<file path="src/rtl/sr_drive_ctrl.sv">
// Pushbutton front end for a downstream SR flip-flop: synchronizes and debounces two buttons,
// then issues one-at-a-time set/reset pulses and checks the flop's response on q_fb.
module sr_drive_ctrl #(
  parameter int DEB_CYCLES = 4,
  parameter int PULSE_LEN  = 1,
  parameter int CNT_W      = 8
) (
  input  logic             clk,
  input  logic             reset,
  input  logic             set_btn,
  input  logic             rst_btn,
  input  logic             q_fb,
  output logic             s,
  output logic             r,
  output logic             busy,
  output logic             err,
  output logic [CNT_W-1:0] cmd_cnt
);
  typedef enum logic [1:0] {IDLE, DRIVE, CHECK} state_t;

  localparam logic [7:0] DEB_LAST   = 8'(DEB_CYCLES - 1);
  localparam logic [3:0] PULSE_LAST = 4'(PULSE_LEN - 1);

  // Bit 0 carries the set button, bit 1 the reset button.
  logic [1:0]       r_sync1, r_sync2, r_deb, r_deb_d, r_pend;
  logic [7:0]       r_dcnt [2];
  state_t           r_state;
  logic             r_cmd_rst;
  logic [3:0]       r_pcnt;
  logic             r_s, r_r, r_busy, r_err;
  logic [CNT_W-1:0] r_cnt;
  logic [1:0]       w_rise;
  logic             w_take_rst, w_take_set;

  always_ff @(posedge clk) begin
    if (!reset) begin
      r_sync1   <= '0;
      r_sync2   <= '0;
      r_deb     <= '0;
      r_deb_d   <= '0;
      r_dcnt[0] <= '0;
      r_dcnt[1] <= '0;
    end else begin
      r_sync1 <= {rst_btn, set_btn};
      r_sync2 <= r_sync1;
      r_deb_d <= r_deb;
      for (int b = 0; b < 2; b++) begin
        if (r_sync2[b] == r_deb[b]) begin
          r_dcnt[b] <= '0;
        end else if (r_dcnt[b] == DEB_LAST) begin
          r_deb[b]  <= ~r_deb[b];
          r_dcnt[b] <= '0;
        end else begin
          r_dcnt[b] <= r_dcnt[b] + 8'(1);
        end
      end
    end
  end

  assign w_rise     = r_deb & ~r_deb_d;
  assign w_take_rst = (r_state == IDLE) && r_pend[1];
  assign w_take_set = (r_state == IDLE) && r_pend[0] && !r_pend[1];

  // A fresh rise re-arms a flag even on the edge it is consumed; repeats merge.
  always_ff @(posedge clk) begin
    if (!reset) begin
      r_pend <= '0;
    end else begin
      r_pend <= (r_pend & ~{w_take_rst, w_take_set}) | w_rise;
    end
  end

  always_ff @(posedge clk) begin
    if (!reset) begin
      r_state   <= IDLE;
      r_cmd_rst <= 1'b0;
      r_pcnt    <= '0;
      r_s       <= 1'b0;
      r_r       <= 1'b0;
      r_busy    <= 1'b0;
      r_err     <= 1'b0;
      r_cnt     <= '0;
    end else begin
      case (r_state)
        IDLE: begin
          if (w_take_rst || w_take_set) begin
            r_state   <= DRIVE;
            r_cmd_rst <= w_take_rst;
            r_pcnt    <= '0;
            r_s       <= w_take_set;
            r_r       <= w_take_rst;
            r_busy    <= 1'b1;
          end
        end
        DRIVE: begin
          if (r_pcnt == PULSE_LAST) begin
            r_state <= CHECK;
            r_s     <= 1'b0;
            r_r     <= 1'b0;
          end else begin
            r_pcnt <= r_pcnt + 4'(1);
          end
        end
        CHECK: begin
          // Expected q is 1 after set and 0 after reset, i.e. the inverse of r_cmd_rst.
          if (q_fb == r_cmd_rst) r_err <= 1'b1;
          r_cnt   <= r_cnt + CNT_W'(1);
          r_state <= IDLE;
          r_busy  <= 1'b0;
        end
        default: begin
          r_state <= IDLE;
          r_s     <= 1'b0;
          r_r     <= 1'b0;
          r_busy  <= 1'b0;
        end
      endcase
    end
  end

  assign s       = r_s;
  assign r       = r_r;
  assign busy    = r_busy;
  assign err     = r_err;
  assign cmd_cnt = r_cnt;
endmodule
</file>
<file path="config.mk">
export PLATFORM = asap7
export DESIGN_NAME = sr_drive_ctrl
export DESIGN_NICKNAME = d
export VERILOG_FILES = /design/src/rtl/sr_drive_ctrl.sv
export SDC_FILE = /design/constraint.sdc
export NUM_CORES = 1
export LEC_CHECK = 0
export BUFFER_PORTS_ARGS = -buffer_cell BUFx2_ASAP7_75t_R
export CORE_MARGIN = 3
export CORE_UTILIZATION = 60
export CORNER = BC
export DETAILED_ROUTE_END_ITERATION = 7
export GPL_ROUTABILITY_DRIVEN = 0
export MAX_ROUTING_LAYER = M5
export PLACE_DENSITY_LB_ADDON = 0.05
export SETUP_SLACK_MARGIN = 20.0
export SYNTH_ARGS = -nofsm -noshare
export SYNTH_HDL_FRONTEND = slang
export SYNTH_SLANG_ARGS = --single-unit
</file>
<file path="constraint.sdc">
# times in ps, capacitances in fF
create_clock -name clk -period 350 [get_ports clk]
set_clock_uncertainty 10 [all_clocks]
set_input_delay 52.5 -clock clk [delete_from_list [all_inputs] [get_ports clk]]
set_output_delay 52.5 -clock clk [all_outputs]
set_load 0.5 [all_outputs]
</file>
Word-level counts from Yosys, hierarchy flattened. Memory sizes are Yosys's and may differ from the RTL's. Index checks and enable logic that the tools add are counted.

$add $sub $neg: 4. Equal/unequal tests: 10. Mux-type cells: 42. Bitwise gates (word level): 17. Reduce and logical (&&, ||, !) cells: 16.

Operators by type and width (count): $mux 8 (6); $mux 1 (27); $add 8x1->8 const B (3); $eq 8x2->1 const B (2); $reduce_and 2->1 (6); $mux 4 (2); $pmux 4 s2 (1); $not 1->1 (6); $or 1x1->1 (6); $pmux 1 s3 (2); $reduce_and 3->1 (2); $add 4x1->4 const B (1); $and 2x2->2 (2); $logic_not 4->1 (1); $mux 2 (2); $ne 2x2->1 const B (2); $not 2->2 (2); $pmux 2 s2 (1); $eq 1x1->1 (3); $logic_and 1x1->1 (3); $eq 2x1->1 const B (1); $eq 2x2->1 const B (1); $logic_not 2->1 (1); $ne 2x1->1 const B (1); 5 further kinds (5).

Bits in registers: 29. RAM bits: 16. Input bits: 5. Word-level logic and storage cells: 104. Memories kept: 1.

Memory list: r_dcnt (words 2, bits a word 8, rd ports 2, clocked after memory_dff 0, wr ports 2, line 26) `logic [7:0] r_dcnt [2];`.

Logic depth before layout (Yosys ltp). Gate-level depths: netlist of the first run.

Depth in word-level cells: 7. Depth in mapped cells: 5. Gate-level depth less buffers: 4.

Worst setup path after synthesis of the first run. No wires, ideal clock.

Path kind: flip-flop to flip-flop. From: mem r_dcnt[0][0]. To: mem r_dcnt[0][7]. Data arrival time: 152.1 ps. Required time: 325.1 ps. Setup slack: 173.0 ps. Stages on the path, launching flop included: 5. Buffers on the path: 0. Clock period less this slack: 177.0 ps. Path through: DFFHQNx1 -> OR5x1 -> OR3x1 -> XOR2x2 -> AND2x4.

RTL lines (line): from (decl) (26).

Worst setup path in the final report of the first run.
From: reg r_cnt[5], in the netlist cmd_cnt[5]. To: out cmd_cnt[5].

RTL lines: from (decl) (line 31) `logic [CNT_W-1:0] r_cnt;`; from (signal assigned) (line 107) `r_cnt <= r_cnt + CNT_W'(1);`; to (decl) (line 17) `output logic [CNT_W-1:0] cmd_cnt`.

No word-level cell between the ends.

==> out/metrics.yaml, run 1 <==
post_cts_resized: 0
rsz0062_at_grt: "no"
row_count: 24
vias_per_cell: 6.32
p_sw_uw: 66.1
io_buffer_count: 16
slowest_stage: "DFFHQNx1"
grt_use_total_pct: 4.27
core-area_sq_um: 44.1
yosysWarnings: 1
crit_chain: "INVx1 -> BUFx2"
cts.reportedPaths.clkPinSlew_ps: 30
cts_tree: "built"
relSlewSlack_pct: 73.4
overflow: 0
worstSetupStartpointType: "register"
critPathArrivalTime_ps: 126
pwr-share-comb_pct: 2.3
finalSetupViolations: 0
path_class: "register to output port"
switching_share_pct: 21.8
grt_pass1_vias: 1610
regArea_sq_um: 13.1
ys_seq_elements: 45
place_inst: 262
timing.setup.tns_ps: 0
die_x_um: 12.8
h-tree-depth: 2
p_int_uw: 237
slowest_delay_ps: 48
cp_max_fo: 4
fmax_mhz: 5310
synth_area_leaders: "DFFHQNx1 (47%), AND3x1 (5.6%), OA21x2 (5.5%)"
synth.net_count: 208
fillCellCount: 234
synthFlopType: "DFFHQNx1"
synthTopCellsByCount: "DFFHQNx1 (45), INVx1 (23), AND3x1 (18)"
synth.avg_cell_area_sq_um: 0.138
final_net_count: 226
yosysTopAreaCell: "DFFHQNx1"
initial_core_util_pct: 63.6
ys_seq_area_share_pct: 46.8
p_leak_uw: 0.0198
synth_compound_area_share_pct: 12.3
fin_cells: 269
drc: 0
outcome: "completed"
synth_cells: 203
holdBufCountCts: 0
vias: 1701
grt_pass1_wl_um: 709
clock_latency_ps: 41
dr_wl_m4_um: 34
hpwl_um: 329
cts_buffers: 5
hold_viol: 0
cts-root-buf: "BUFx2"
io-pin-count: 17
crit_family: "flip-flops"
hold_class: "input port to register"
cts_buffer_depth: 2
die_area_sq_um: 165
wirelength_um: 431
synthXorXnorAreaFrac_pct: 5.15
m2_length_um: 153
wl_m3_um: 234
synthArstFlopShare_pct: 0
period_needed_ps: 188
synth-adder-area-share_pct: 0
placed_area_sq_um: 30.1
syn_to_final_growth_pct: 9.82
synth_comb_area_leader: "simple AND/OR/NAND/NOR gates"
synth.most_common_cell: "DFFHQNx1"
worst_slew_pin_slew_ps: 85.0
ir_drop_v: 0.00229
drtPass1Iterations: 2
postRouteAntennaNets: 0
first_iter_violations: 67
clock_sinks: 45
maxCapViolations: 0
worstSetupEndpointType: "output port"
clkPwrFrac_pct: 33.6
cts_setup_buffers: 0
stdcell_area_sq_um: 30.8
multi_input_area_sq_um: 13.3
ys_types: 31
drive_gt1_share_pct: 37.6
syn-cell-area_sq_um: 28.1
finalMaxSlewViolations: 0
routed_wire_length_per_instance_um: 1.60
top_layer: "M5"
synth_top_area_share_pct: 46.8
die_y_um: 12.8
sequentialPowerShare_pct: 64.1
grt_start_max_net_pins: 34
power.density_nw_per_um2: 9840
synth-simple-area-share_pct: 29.9
period_share_pct: 53.8
worstPathBufferInverterCount: 2
worst_ep_required_time_ps: 288
antenna-diode-count: 0
registers in the layout, indices dropped and copies added, names as in the netlist:
name       count
cmd_cnt        8
r_pcnt         4
r_dcnt        16
r_deb          2
r_state        2
busy           1
r_cmd_rst      1
err            1
r_sync1        2
r_sync2        2
r_pend         2
s              1
r_deb_d        2
r              1
final cells by class:
cell class | count | share of cell area [%]
Clock buffer | 6 | 1.94
Clock inverter | 1 | 0.237
Inverter | 25 | 3.79
Multi-Input combinational cell | 128 | 43.1
Sequential cell | 45 | 42.6
Tap cell | 48 | 4.54
Timing Repair Buffer | 16 | 3.79
cell usage in the layout (no fill, tap or decap):
cell      instances
INVx3             2
AND4x2            1
BUFx12            1
NAND2x2           1
OA211x2           5
AND3x2            1
AND5x1            1
XOR2x2            7
OAI22x1           1
AO21x1            4
OR2x2             6
AND2x2           16
NAND2x1          13
OR5x1             4
BUFx2            21
NOR2x1            9
AND3x1           18
INVx1            23
OAI21x1           4
NOR3x2            1
DFFHQNx1         45
XNOR2x2           2
AND4x1            7
OA21x2           15
OR4x1             2
AO31x2            1
OR3x1             6
INVx4             1
AO22x1            1
AND2x4            2
routing by layer:
metal / global-route usage [%] / up-vias
M7: - / -
M6: - / 0
M5: 0.811 / 0
M3: 7.18 / 70
M4: 1.69 / 15
M2: 6.11 / 904
M1: - / 712
cell families after synthesis:
family / after synthesis
AND/OR/NAND/NOR: 88
flip-flops: 45
buffers and inverters: 30
AO/OA/AOI/OAI: 31
XOR/XNOR: 9
path summary, 6_finish.rpt:
kind	startpoint	to	slack, ps	cells after the start
worst max-delay path	cmd_cnt[5]	cmd_cnt[5]	162	2
worst min-delay path	set_btn	r_sync1[0]	12	2
worst max register to register	r_dcnt[0][0]	r_dcnt[0][7]	168	4
worst min register to register	r_sync1[0]	r_sync2[0]	33	2
power by group through the flow:
stage	Combinational [uW]	Clock [uW]	Sequential, uW
final	7.10	102	194
after global routing	7.47	108	195
after CTS	7.14	103	194
after detailed placement	7.11	0	202
after global placement	6.92	0	202
after floorplan	5.85	0	202
metrics by stage:
| step | utilization (%) | hold slack (ps) | setup WS (ps) | total power [uW] |
|---|---|---|---|---|
| after floorplan | - | 31.3 | 173 | 208 |
| final | 69.9 | 11.7 | 162 | 303 |
| after global placement | 68.4 | 31.5 | 167 | 209 |
| after CTS | 69.9 | 10.9 | 161 | 304 |
| after global routing | 69.9 | 9.33 | 155 | 310 |
| after detailed placement | 68.4 | 32.1 | 165 | 209 |
Power figures use the tool's default switching activity.
==> inputs of run 2 (changes only) <==
Settings changed: ABC_AREA from default to 1, CORE_UTILIZATION 60 to 54.
Clock period 350 ps to 160 ps, I/O delays scaled along.
==> run 2 against run 1 <==
  * Largest power group unchanged
  * Setup slack lost 160 ps
  * Clock-buffer cell count unchanged
  * Clock power is 150% higher
  * Utilization increased by 5.6 points
  * Wire length rose by 17%
  * Critical path type unchanged
  * Critical path depth rose by 1
  * Final area up 35%
  * Critical endpoint is now cmd_cnt[1]
  * Sequential power is 120% higher
  * Die area increased by 12%
  * Sequential share of layout area fell by 11 points
  * Largest cell class unchanged
==> out/metrics.yaml, run 2 <==
outcome: "completed"
worst_slew_pin_slew_ps: 41.6
fmax_mhz: 6300
switching_share_pct: 24.2
period_share_pct: 99.2
power.density_nw_per_um2: 16900
cts-root-buf: "BUFx2"
hpwl_um: 348
core-area_sq_um: 55.1
synthFlopType: "DFFHQNx1"
vias_per_cell: 5.49
grt_pass1_wl_um: 859
hold_ws_ps: 3.46
largest_reg_flops: 16
timing.setup.tns_ps: 0
first_iter_violations: 35
place_ws_ps: 0.478
hold_viol: 0
io_buffer_count: 16
synth_area_leaders: "DFFHQNx1 (42%), NOR2x1 (7.9%), AOI21x1 (7.1%)"
stdcell_area_sq_um: 41.6
maxCapViolations: 0
synthArstFlopShare_pct: 0
postRouteAntennaNets: 0
synth_cells: 228
worst_ep_required_time_ps: 126
grt_use_total_pct: 4.60
cts_tree: "built"
layout_common_cells: "BUFx3 (62), DFFHQNx1 (42), NOR2x1 (26), AOI21x1 (19)"
clkPwrFrac_pct: 35.6
synth.most_common_cell: "DFFHQNx1"
drive_gt1_share_pct: 50.3
worstSetupStartpointType: "register"
ys_types: 30
total_power_uw: 701
synth_top_area_share_pct: 42.2
drtPass1Iterations: 4
cts.reportedPaths.clkPinSlew_ps: 32
worstSetupEndpointType: "output port"
yosysWarnings: 1
row_count: 27
path_class: "register to output port"
critPathArrivalTime_ps: 125
die_y_um: 13.6
p_int_uw: 531
finalMaxSlewViolations: 0
die_area_sq_um: 185
rsz0062_at_grt: "yes"
yosysTopAreaCell: "DFFHQNx1"
antenna-diode-count: 0
regMostFlops: "r_dcnt"
h-tree-depth: 2
ys_seq_elements: 45
cts_buffers: 5
syn-cell-area_sq_um: 31.1
synth.avg_cell_area_sq_um: 0.136
overflow: 0
cts_buffer_depth: 2
p_sw_uw: 169
die_x_um: 13.6
mostFrequentLayoutCell: "BUFx3"
finalSetupViolations: 0
drc: 0
sequentialPowerShare_pct: 60.7
ys_seq_area_share_pct: 42.2
relSlewSlack_pct: 87.0
grt_start_max_net_pins: 16
cp_max_fo: 2
p_leak_uw: 0.0311
pwr-share-comb_pct: 3.7
synthTopCellsByCount: "DFFHQNx1 (45), INVx1 (28), NOR2x1 (28)"
routed_wire_length_per_instance_um: 1.38
final_net_count: 316
clock_latency_ps: 42
ir_drop_v: 0.00519
placed_area_sq_um: 35.4
wirelength_um: 504
io-pin-count: 17
fin_ws_ps: 1.35
synth.net_count: 233
syn_to_final_growth_pct: 33.7
clock_sinks: 45
initial_core_util_pct: 56.4
grt_pass1_vias: 1999
vias: 2011
hold_class: "input port to register"
period_needed_ps: 159
run 2: kinds of logic (layout without fill, tap and decap cells):
| group | after synthesis | count (layout) | share of synthesized area, % |
|---|---|---|---|
| simple gates | 89 | 89 | 29.9 |
| compound gates | 49 | 49 | 17.7 |
| flops | 45 | 45 | 42.2 |
| buf+inv | 37 | 121 | 6.14 |
| xor+xnor | 8 | 8 | 4.13 |
run 2: final cells by class:
cell class	count	area (sq um)
Clock inverter	2	0.204
Inverter	33	1.76
Sequential cell	45	13.2
Tap cell	54	1.57
Clock buffer	6	0.598
Fill cell	277	13.5
Multi-Input combinational cell	146	17.0
Timing Repair Buffer	80	7.25
run 2: critical path, cell delays in order (launching register included):
cell	delay (ps)
DFFHQNx1	48
BUFx3	19
INVx2	5
BUFx3	11
run 2: power by group through the flow:
stage                     registers [uW]  clock network [uW]  logic, uW
after global routing                 425                 265       27.1
after CTS                            425                 253       26.0
final                                425                 250       25.9
after floorplan                      442                   0       17.2
after global placement               442                   0       21.8
after detailed placement             442                   0       21.9
run 2: metal layers:
metal / track usage (%) / routed length (um) / part of all wire, %
M2: 7.16 / 195 / 39
M3: 7.49 / 269 / 53
M4: 1.37 / 22 / 4.4
M5: 0.995 / 16 / 3.2
M6: - / 0 / 0
M7: - / 0 / 0
run 2: worst paths after layout:
path                     end  slack [ps]       start  depth (start not counted)
setup / recovery  cmd_cnt[1]           1  cmd_cnt[1]                          3
setup reg to reg  cmd_cnt[7]           2  r_state[1]                          5
hold / removal           err           3        q_fb                          4
hold reg to reg   r_sync2[0]          25  r_sync1[0]                          1
run 2: through the flow:
step                      instances  util [%]
after floorplan                 228         -
after global placement          313      64.3
after detailed placement        313      64.3
after CTS                       359      73.7
after global routing            366      75.4
final                           366      75.4
run 2: repair_timing:
action	CTS	global route
setup buffers	31	7
pin swaps	30	16
endpoints found under the setup margin	44	48
resized for setup	30	10
endpoints found under the hold margin	4	0
hold buffers	7	0
gates cloned	0	0
==> inputs of run 3 (changes only) <==
==> constraint.sdc (replaced) <==
# times in ps, capacitances in fF
create_clock -name clk -period 160 [get_ports clk]
set_clock_uncertainty 10 [all_clocks]
set_input_delay 16 -clock clk [delete_from_list [all_inputs] [get_ports clk]]
set_output_delay 16 -clock clk [all_outputs]
set_load 0.5 [all_outputs]
==> run 3 against run 2 <==
  * First-iteration DRC count is 14% lower
  * Final cell count is 0.27% lower
  * Critical path depth is 3 higher
  * Flip-flop and latch count stayed put
  * Sequential share of layout area is 0.23 points higher
  * Clock-buffer cell count is 2 higher
  * Clock power hardly changed
  * Non-clock buffer count is 1 lower
  * Die area stayed put
  * Hold slack worse by 0.075 ps
  * Sequential power hardly changed
  * Critical path type is now register to register
  * Highest routed layer unchanged
==> out/metrics.yaml, run 3 (same netlist as run 2, synthesis figures left out) <==
fillCellCount: 279
cts_buffer_depth: 2
mostFrequentLayoutCell: "BUFx3"
p_leak_uw: 0.0306
grt_pass1_wl_um: 824
cts.reportedPaths.clkPinSlew_ps: 30
place_inst: 311
wirelength_um: 485
h-tree-depth: 2
place_ws_ps: 1.58
io_buffer_count: 16
cts-root-buf: "BUFx2"
cp_max_fo: 4
rsz0062_at_grt: "yes"
vias_per_cell: 5.48
final_net_count: 315
drtPass1Iterations: 2
finalMaxSlewViolations: 0
row_count: 27
worst_slew_pin_slew_ps: 54.2
cts_buffers: 5
period_share_pct: 95.9
clock_sinks: 45
fin_cells: 365
finalSetupViolations: 0
initial_core_util_pct: 56.4
overflow: 0
relSlewSlack_pct: 83.1
ir_drop_v: 0.00484
placed_area_sq_um: 35.3
vias: 2001
worstSetupStartpointType: "register"
postRouteAntennaNets: 0
hold_viol: 0
hold_class: "input port to register"
regArea_sq_um: 13.2
outcome: "completed"
stdcell_area_sq_um: 41.2
routed_wire_length_per_instance_um: 1.33
layout_common_cells: "BUFx3 (51), DFFHQNx1 (43), BUFx2 (26), NOR2x1 (25), INVx1 (20)"
grt_pass1_vias: 1925
hpwl_um: 341
grt_start_max_net_pins: 19
fin_ws_ps: 6.60
power.density_nw_per_um2: 17100
core-area_sq_um: 55.1
drive_gt1_share_pct: 48.6
drc: 0
worstSetupEndpointType: "register"
multi_input_area_sq_um: 17.0
io-pin-count: 17
maxCapViolations: 0
period_needed_ps: 153
regMostFlops: "r_dcnt"
syn_to_final_growth_pct: 32.6
critPathArrivalTime_ps: 176
path_class: "register to register"
antenna-diode-count: 0
clock_latency_ps: 41
die_x_um: 13.6
worst_ep_required_time_ps: 183
die_y_um: 13.6
grt_use_total_pct: 4.41
die_area_sq_um: 185
fmax_mhz: 6520
first_iter_violations: 30
cts_tree: "built"
timing.setup.tns_ps: 0
largest_reg_flops: 16
## run 3: changes by cell type in the layout (fill, tap and decap cells not counted), moves of 2 or more
| cell | change |
|---|---|
| BUFx2 | +10 |
| BUFx3 | -11 |
| BUFx4f | +3 |
| INVx1 | +4 |
| INVx2 | -5 |
| INVx5 | -2 |
## run 3: layout make-up
type / instances / area share (%)
multi-input cells: 146 / 41.2
clock buffers: 8 / 2.02
inverters: 33 / 4.17
flip-flops and latches: 45 / 31.9
repair buffers: 79 / 16.9
well taps: 54 / 3.82
## run 3: critical path, cell delays in order (launching register included)
cell	delay, ps
DFFHQNx2	53
INVx4	12
NOR2x2	14
NAND2x2	18
NOR2x2	11
AO21x1	17
AOI21x1	9
## run 3: worst paths after layout
check	from	to	slack [ps]	cells past startpoint
worst min-delay path	q_fb	err	3	5
worst min register to register	r_sync1[0]	r_sync2[0]	25	1
worst max register to register	r_state[0]	cmd_cnt[3]	7	6
worst max-delay path	r_state[0]	cmd_cnt[3]	7	6
## run 3: where the power goes
part	internal, uW	switching, uW
clock network	115	138
registers	423	1.75
logic	11.8	15.2
## run 3: routing by layer
metal  vias to the layer above  part of all wire, %  GRT usage (%)  routed length, um
M3                          50                   52           7.21                252
M4                          20                  4.5           1.11                 22
M7                           -                    0              -                  0
M6                           0                    0              -                  0
M5                           0                  3.7           1.26                 18
M2                        1042                   39           6.75                191
M1                         889                    -              -                  -
## run 3: through the flow
step                utilization, %  hold slack, ps  total power [uW]
global placement              64.0            19.9               463
detailed placement            64.0            20.0               463
CTS                           72.2            2.47               708
floorplan                        -            8.15               459
finish                        74.8            3.39               704
global route                  74.8            1.83               720
## run 3: repair_timing
item / CTS / global route
gates resized for setup: 24 / 10
hold endpoints to repair: 15 / 0
pin swaps: 19 / 19
gates cloned: 0 / 0
hold buffers: 10 / 0
setup buffers: 25 / 11
endpoints found under the setup margin: 40 / 42
